$ cat src/rtl/fp_pkg.sv
// Shared constants and state encoding for the serial floating-point normaliser.
package fp_pkg;

    localparam int unsigned MAG_W = 11;
    localparam int unsigned EXP_W = 3;
    localparam int unsigned SIG_W = 4;

    localparam logic [EXP_W-1:0] EXP_MAX = 3'd7;

    typedef enum logic [1:0] {
        StIdle,
        StNorm,
        StRound,
        StDone
    } state_t;

endpackage

$ cat src/rtl/fp_round.sv
// Round-half-up of a normalised significand with carry renormalisation and saturation.
module fp_round #(
    parameter int unsigned EXP_W = fp_pkg::EXP_W,
    parameter int unsigned SIG_W = fp_pkg::SIG_W
) (
    input  logic [SIG_W-1:0] fp,
    input  logic             r,
    input  logic [EXP_W-1:0] e_in,
    output logic [SIG_W-1:0] f,
    output logic [EXP_W-1:0] e_out
);

    localparam logic [EXP_W-1:0] EMax = {EXP_W{1'b1}};

    logic [SIG_W:0] sum;

    always_comb begin
        sum   = {1'b0, fp} + {{SIG_W{1'b0}}, r};
        f     = sum[SIG_W-1:0];
        e_out = e_in;
        if (sum[SIG_W]) begin
            // Carry out of the significand: renormalise, or clamp at the top exponent.
            if (e_in == EMax) begin
                f = {SIG_W{1'b1}};
            end else begin
                f     = {1'b1, {(SIG_W-1){1'b0}}};
                e_out = e_in + 1'b1;
            end
        end
    end

endmodule

$ cat src/rtl/fp_normalizer.sv
// Serial normaliser: sign-magnitude in, (S, E, F) floating-point code out, valid/ready on both sides.
module fp_normalizer
    import fp_pkg::*;
#(
    parameter int unsigned MAG_W = fp_pkg::MAG_W,
    parameter int unsigned EXP_W = fp_pkg::EXP_W,
    parameter int unsigned SIG_W = fp_pkg::SIG_W
) (
    input  logic             clk,
    input  logic             rst_n,
    input  logic             in_valid,
    output logic             in_ready,
    input  logic             s_in,
    input  logic [MAG_W-1:0] x_in,
    output logic             out_valid,
    input  logic             out_ready,
    output logic             s_out,
    output logic [EXP_W-1:0] e_out,
    output logic [SIG_W-1:0] f_out
);

    localparam logic [EXP_W-1:0] CntMax = {EXP_W{1'b1}};

    state_t           state_q, state_d;
    logic [MAG_W-1:0] mag_q, mag_d;
    logic [EXP_W-1:0] cnt_q, cnt_d;
    logic             sign_q, sign_d;
    logic             s_q, s_d;
    logic [EXP_W-1:0] e_q, e_d;
    logic [SIG_W-1:0] f_q, f_d;
    logic [EXP_W-1:0] e_rnd;
    logic [SIG_W-1:0] f_rnd;

    fp_round #(
        .EXP_W (EXP_W),
        .SIG_W (SIG_W)
    ) u_round (
        .fp    (mag_q[MAG_W-1 -: SIG_W]),
        .r     (mag_q[MAG_W-1-SIG_W]),
        .e_in  (CntMax - cnt_q),
        .f     (f_rnd),
        .e_out (e_rnd)
    );

    always_comb begin
        state_d = state_q;
        mag_d   = mag_q;
        cnt_d   = cnt_q;
        sign_d  = sign_q;
        s_d     = s_q;
        e_d     = e_q;
        f_d     = f_q;
        unique case (state_q)
            StIdle: begin
                if (in_valid) begin
                    sign_d  = s_in;
                    mag_d   = x_in;
                    cnt_d   = '0;
                    state_d = StNorm;
                end
            end
            StNorm: begin
                if (mag_q[MAG_W-1] || cnt_q == CntMax) begin
                    state_d = StRound;
                end else begin
                    mag_d = mag_q << 1;
                    cnt_d = cnt_q + 1'b1;
                end
            end
            StRound: begin
                s_d     = sign_q;
                e_d     = e_rnd;
                f_d     = f_rnd;
                state_d = StDone;
            end
            StDone: begin
                if (out_ready) begin
                    state_d = StIdle;
                end
            end
            default: state_d = StIdle;
        endcase
    end

    always_ff @(posedge clk or negedge rst_n) begin
        if (!rst_n) begin
            state_q <= StIdle;
            mag_q   <= '0;
            cnt_q   <= '0;
            sign_q  <= 1'b0;
            s_q     <= 1'b0;
            e_q     <= '0;
            f_q     <= '0;
        end else begin
            state_q <= state_d;
            mag_q   <= mag_d;
            cnt_q   <= cnt_d;
            sign_q  <= sign_d;
            s_q     <= s_d;
            e_q     <= e_d;
            f_q     <= f_d;
        end
    end

    assign in_ready  = (state_q == StIdle);
    assign out_valid = (state_q == StDone);
    assign s_out     = s_q;
    assign e_out     = e_q;
    assign f_out     = f_q;

endmodule

$ cat config.mk
export PLATFORM = ihp-sg13g2
export DESIGN_NAME = fp_normalizer
export DESIGN_NICKNAME = d
export VERILOG_FILES = /design/src/rtl/fp_pkg.sv /design/src/rtl/fp_round.sv /design/src/rtl/fp_normalizer.sv
export SDC_FILE = /design/constraint.sdc
export NUM_CORES = 1
export LEC_CHECK = 0
export ABC_CLOCK_PERIOD_IN_PS = 1100
export BUFFER_PORTS_ARGS = -buffer_cell sg13g2_buf_4
export CAP_MARGIN = 20
export CORE_MARGIN = 24
export CORE_UTILIZATION = 54
export DETAILED_ROUTE_END_ITERATION = 6
export PLACE_DENSITY = 0.78
export SYNTH_ARGS = -nofsm -noshare
export SYNTH_HDL_FRONTEND = slang
export SYNTH_SLANG_ARGS = --single-unit
export TNS_END_PERCENT = 30
$ cat constraint.sdc
create_clock -name clk -period 1.1 [get_ports clk]
set_input_delay 0.11 -clock clk [delete_from_list [all_inputs] [get_ports clk]]
set_output_delay 0.11 -clock clk [all_outputs]
set_load 0.1 [all_outputs]
==> flow_summary.json, run 1 <==
{
  "status": "complete, no violations",
  "drv_fanout": 0,
  "cp.arrival_ns": 1.07,
  "worst_r2r_path_depth": 5,
  "critPathLaunch": "state_q[1]$_DFFE_PN0P_",
  "power.leakage_uw": 0.0952,
  "antenna_found_initial": 0,
  "fin_worst_skew_ns": 0.00735,
  "drv_cap": 0,
  "drc": 0,
  "yosysTopAreaCell": "dfrbpq_1",
  "cts.htree.levels": 2,
  "cts_buffers": 5,
  "ant_nets": 0,
  "slowest_stage": "dfrbpq_2",
  "power.density_mw_per_mm2": 1500,
  "wl_per_cell_um": 24.5,
  "die-height_um": 112,
  "synth_warnings": 1,
  "ff2ff_setup_slack_ns": 0.10,
  "crit_path_end_kind": "flop",
  "tightest_slew_ns": 0.245,
  "critPathMaxStageDelay_ns": 0.23,
  "setup_violations": 0,
  "clockBufferDepth": 2,
  "yosysTopAreaCellShare_pct": 54.6,
  "crit_end": "cnt_q[2]$_DFFE_PN0P_",
  "drive_above_1_share_pct": 25.5,
  "grtUsageTotal_pct": 4.40,
  "slew_violations": 0,
  "syn_to_final_growth_pct": 21.6,
  "synth_xor_area_share_pct": 0,
  "grt_pass1_vias": 970,
  "pwr-share-seq_pct": 50.0,
  "cts_hold_buf": 0,
  "cts-root-buf": "buf_2",
  "p_comb_share_pct": 43.1,
  "initial_core_util_pct": 57.6,
  "cp.required_ns": 1.18,
  "min_period_ns": 0.996,
  "syn_area_mm2": 0.00224,
  "via_per_inst": 5.89,
  "syn_avg_cell_area_um2": 20.4,
  "p_clk_share_pct": 6.9,
  "crit_fanout": 7,
  "synthCells": 110,
  "tritoncts": "done",
  "drt_wl_total_um": 3650,
  "crit_chain": "nand2b_2 -> buf_1 -> nor2_1 -> nand3_1 -> a22oi_1",
  "synth-compound-area-share_pct": 8.65,
  "nWellTaps": 0,
  "die_area_mm2": 0.0126,
  "synth_comb_area_leader": "multiplexers",
  "post-route-period-util_pct": 90.6,
  "peakVddDrop_mv": 8.91,
  "clk_latency_ns": 0.20,
  "synthMuxAreaShare_pct": 19.4,
  "nets": 164,
  "ys_seq_elements": 25,
  "portBuffers": 25,
  "grt_max_degree": 9,
  "synthDistinctLibCells": 26,
  "synthTopCellsByArea": "dfrbpq_1, mux2_1, a21oi_1",
  "postCtsSetupRepairBufs": 0,
  "fin_util_pct": 70.1,
  "hold_ws_ns": 0.0814,
  "num_io_pins": 26,
  "cts_resized": 0,
  "swShare_pct": 34.3,
  "p_int_uw": 2690,
  "start_kind": "flop",
  "crit_type": "flop to flop",
  "grt_pass1_wl_um": 6040,
  "gp_congestion": 0.497,
  "timing.rr.start": "state_q[1]$_DFFE_PN0P_",
  "route.vias.total": 878,
  "r2r_end": "cnt_q[2]$_DFFE_PN0P_",
  "yosys.area_share.simple_pct": 14.3,
  "dr.first_iter.drc_count": 23,
  "coreArea_mm2": 0.00389,
  "syn_nets": 126,
  "clock.fmax_ghz": 1.00,
  "diodes": 0,
  "rsz0062_at_grt": "false",
  "die_w_um": 112,
  "first_pass_iters": 4,
  "p_switching_uw": 1410,
  "hp-class": "primary input to flop",
  "finalHoldViolCount": 0,
  "overflow": 0,
  "core.rowCount": 16,
  "place_hpwl_um": 2940,
  "clkSinkCount": 25,
  "clk_pin_slew_worst_paths_ns": 0.07,
  "relSlewSlack_pct": 90.2,
  "seq_area_frac_synth_pct": 54.6
}
## synth_stat cells
master,n
a21o_1,3
a21oi_1,8
a221oi_1,1
a22oi_1,3
and2_1,2
and3_1,1
and4_1,1
buf_1,1
buf_2,1
buf_8,1
dfrbpq_1,25
inv_1,5
mux2_1,24
nand2_1,4
nand2_2,1
nand2b_1,8
nand2b_2,1
nand3_1,3
nand3b_1,1
nand4_1,2
nor2_1,4
nor2b_1,1
nor3_1,2
nor4_1,2
o21ai_1,4
or2_1,1
## worst max-delay path: cells and delay by family, from the launching register on
family,cells,cell delay (ns)
flip-flops,1,0.23
buffers and inverters,1,0.14
AND/OR/NAND/NOR,3,0.41
AO/OA/AOI/OAI,1,0.09
## power groups by stage
stage | clock [uW] | combinational, uW | sequential [uW]
2_1_floorplan | 0 | 917 | 2480
3_3_place_gp | 0 | 1750 | 2060
3_5_place_dp | 0 | 1760 | 2090
4_1_cts | 292 | 1780 | 2060
5_1_grt | 331 | 1880 | 2100
6_report | 282 | 1760 | 2050
## cell usage in the layout, fill, tap and decap left out, types with 3 or more instances in the layout
cell type   n
a21o_1      3
a21oi_1     8
a22oi_1     3
buf_1       7
buf_2       5
buf_4      26
dfrbpq_1   23
inv_1       8
mux2_1     24
nand2_1     3
nand2b_1    8
nand3_1     3
nor2_1      3
o21ai_1     4
## worst min path at each step
stage / startpoint / endpoint / slack [ns] / cells after the start
2_1_floorplan: in_valid / cnt_q[2]$_DFFE_PN0P_ / 0.19 / 1
6_report: in_valid / cnt_q[1]$_DFFE_PN0P_ / 0.08 / 2
4_1_cts: in_valid / cnt_q[1]$_DFFE_PN0P_ / 0.07 / 2
5_1_grt: in_valid / cnt_q[1]$_DFFE_PN0P_ / 0.04 / 2
3_3_place_gp: f_out[2]$_DFFE_PN0P_ / f_out[2]$_DFFE_PN0P_ / 0.27 / 2
3_5_place_dp: f_out[2]$_DFFE_PN0P_ / f_out[2]$_DFFE_PN0P_ / 0.28 / 2
## metrics by stage
step	worst slack [ns]	setup TNS [ns]	cells	total power (uW)	cell area [um2]
2_1_floorplan	-0.0512	-0.409	110	3400	2250
3_3_place_gp	0.159	0	141	3810	2670
3_5_place_dp	0.112	0	141	3850	2670
4_1_cts	0.104	0	149	4130	2730
5_1_grt	0.0328	0	149	4310	2730
6_report	0.104	0	149	4090	2730
## flip-flops by register name (all words and copies together), names as in the netlist
register,count
mag_q,11
f_out,4
cnt_q,3
e_out,3
state_q,2
s_out,1
sign_q,1
## kinds of logic after synthesis
kind of cell	after synthesis
AOI/OAI and AO/OA	19
buffers and inverters	8
DFF	25
muxes	24
and+or+nand+nor	34
## cell type report
class	instances	area (um2)
clock buffers	5	45.4
fillers	166	1160
flip-flops and latches	25	1230
clock inverters	3	16.3
multi-input cells	77	958
repair buffers	34	452
inverters	5	27.2
## layer usage
metal	wire, um	global-route usage, %
Metal5	0	0
Metal4	23	0
Metal3	1520	6.81
Metal2	2110	11.3
(Power assumes the default switching activity.)
==> run 2: changes to the inputs <==
--- a/config.mk
+++ b/config.mk
@@ -11,4 +11,5 @@
 export CORE_MARGIN = 24
 export CORE_UTILIZATION = 54
+export CTS_CLUSTER_SIZE = 5
 export DETAILED_ROUTE_END_ITERATION = 6
 export PLACE_DENSITY = 0.78
==> constraint.sdc (replaced) <==
create_clock -name clk -period 1.1 [get_ports clk]
set_input_delay 0.055 -clock clk [delete_from_list [all_inputs] [get_ports clk]]
set_output_delay 0.055 -clock clk [all_outputs]
set_load 0.1 [all_outputs]
==> run 2 against run 1 <==
Power is 0.23% higher. Wire length increased by 5.5%. Hold slack lost 0.039 ns. Highest routed layer unchanged. Global-route usage is 0.26 points higher. Sequential share of layout area fell by 0.15 points. Clock skew fell by 0.0028 ns. Final cell count rose by 0.67%. Clock-buffer cell count unchanged. Sequential power about the same. Critical path depth stayed put. Core utilization rose by 0.23 points. Non-clock buffer count rose by 1.
==> flow_summary.json, run 2 (synthesized netlist as in run 1, its figures left out) <==
{
  "relSlewSlack_pct": 90.4,
  "cp.arrival_ns": 1.08,
  "ff2ff_setup_slack_ns": 0.11,
  "worst_r2r_path_depth": 5,
  "crit_path_end_kind": "flop",
  "dr.first_iter.drc_count": 74,
  "tightest_slew_ns": 0.240,
  "most-common-layout-cells": "buf_4, mux2_1, dfrbpq_1",
  "final_cells": 150,
  "critical_path_cell_count": 5,
  "mostFrequentLayoutCell": "buf_4",
  "grt_pass1_wl_um": 6160,
  "fin_worst_skew_ns": 0.00457,
  "postCtsSetupRepairBufs": 0,
  "crit_fanout": 8,
  "fillers": 178,
  "critPathBufInv": 1,
  "syn_to_final_growth_pct": 22.0,
  "clkSinkCount": 25,
  "drv_cap": 0,
  "ant_nets": 0,
  "cp.required_ns": 1.19,
  "die-height_um": 112,
  "first_pass_iters": 4,
  "clockBufferDepth": 2,
  "hold_path_end": "sign_q$_DFFE_PN0P_",
  "start_kind": "flop",
  "drive_above_1_share_pct": 24.7,
  "status": "complete, no violations",
  "clk_pin_slew_worst_paths_ns": 0.07,
  "min_period_ns": 0.994,
  "largest-register": "mag_q",
  "nWellTaps": 0,
  "slew_violations": 0,
  "cts.htree.levels": 2,
  "cts_resized": 0,
  "cts-root-buf": "buf_2",
  "ff_latch_area_mm2": 0.00123,
  "timing.rr.start": "state_q[1]$_DFFE_PN0P_",
  "drt_wl_total_um": 3850,
  "crit_chain": "nand2b_2 -> nand3b_1 -> nand2_2 -> buf_8 -> mux2_1",
  "hold_ws_ns": 0.0427,
  "place_hpwl_um": 3150,
  "slowest_stage": "dfrbpq_2",
  "crit_type": "flop to flop",
  "core.rowCount": 16,
  "power.leakage_uw": 0.0922,
  "route.vias.total": 908,
  "clk_latency_ns": 0.20,
  "initial_core_util_pct": 57.6,
  "finalHoldViolCount": 0,
  "num_io_pins": 26,
  "antenna_found_initial": 0,
  "wl_per_cell_um": 25.7,
  "portBuffers": 25,
  "grtUsageTotal_pct": 4.65,
  "cpLargestDelayFamily": "simple AND/OR/NAND/NOR gates",
  "gp_congestion": 0.496,
  "min_path_cells": 2,
  "r2r_end": "mag_q[9]$_DFFE_PN0P_",
  "place_area_mm2": 0.00266,
  "peakVddDrop_mv": 15.2,
  "cts_buffers": 5,
  "die_w_um": 112,
  "min_from": "s_in",
  "setup_violations": 0,
  "die_area_mm2": 0.0126,
  "overflow": 0,
  "largest_reg_flops": 11,
  "multi_input_area_um2": 958,
  "rsz0062_at_grt": "false",
  "placedCellCount": 141,
  "nets": 165,
  "post-route-period-util_pct": 90.3,
  "final_area_mm2": 0.00274,
  "coreArea_mm2": 0.00389,
  "via_per_inst": 6.05,
  "hp-class": "primary input to flop",
  "critPathMaxStageDelay_ns": 0.23,
  "diodes": 0,
  "drc": 0,
  "tritoncts": "done",
  "drv_fanout": 0,
  "clock.fmax_ghz": 1.01,
  "grt_max_degree": 9,
  "power.density_mw_per_mm2": 1500,
  "grt_pass1_vias": 951
}
## run 2: cell types whose count changed in the layout (fill, tap and decap cells not counted)
cell	before	now
dlygate4sd3_1	0	1
buf_4	26	25
buf_1	7	8
## run 2: per-stage QoR
step	TNS [ns]	power, uW	setup WS, ns	utilization, %
after detailed placement	0	3860	0.138	68.3
final	0	4100	0.106	70.3
after global routing	0	4320	0.0329	70.3
after CTS	0	4130	0.110	69.9
after floorplan	-0.409	3400	-0.0512	-
after global placement	0	3800	0.165	68.3
## run 2: how the worst max path moves through the flow
stage | start | slack, ns | end
2_1_floorplan | state_q[0]$_DFFE_PN0P_ | -0.05 | mag_q[7]$_DFFE_PN0P_
4_1_cts | state_q[1]$_DFFE_PN0P_ | 0.11 | mag_q[8]$_DFFE_PN0P_
3_5_place_dp | state_q[1]$_DFFE_PN0P_ | 0.14 | mag_q[9]$_DFFE_PN0P_
3_3_place_gp | mag_q[6]$_DFFE_PN0P_ | 0.17 | e_out[1]$_DFFE_PN0P_
5_1_grt | state_q[0]$_DFFE_PN0P_ | 0.03 | f_out[1]$_DFFE_PN0P_
6_report | state_q[1]$_DFFE_PN0P_ | 0.11 | mag_q[9]$_DFFE_PN0P_
## run 2: final cells by class
class | count | area share, %
flip-flops and latches | 25 | 44.9
multi-input cells | 77 | 35.0
repair buffers | 35 | 16.8
clock buffers | 5 | 1.66
inverters | 5 | 0.995
clock inverters | 3 | 0.597
## run 2: layer usage
layer / up-vias / wire, um / track usage, %
Metal1: 492 / - / -
Metal2: 389 / 2060 / 12.1
Metal3: 27 / 1520 / 6.64
Metal4: 0 / 267 / 0.645
Metal5: - / 0 / 0
## run 2: report_power, final
group / switching, uW / internal, uW
Combinational: 1010 / 749
Clock: 178 / 99.4
Sequential: 236 / 1830
## run 2: timing repair
action / CTS / global route
hold buffers: 0 / 1
endpoints found under the setup margin: 0 / 0
hold endpoints to repair: 0 / 1
## run 2: worst reg2reg max path, stage by stage, from the launching register on
cell and delay (ns):
dfrbpq_2 0.23, nand2b_2 0.13, nand3b_1 0.14, nand2_2 0.12, buf_8 0.11, mux2_1 0.15
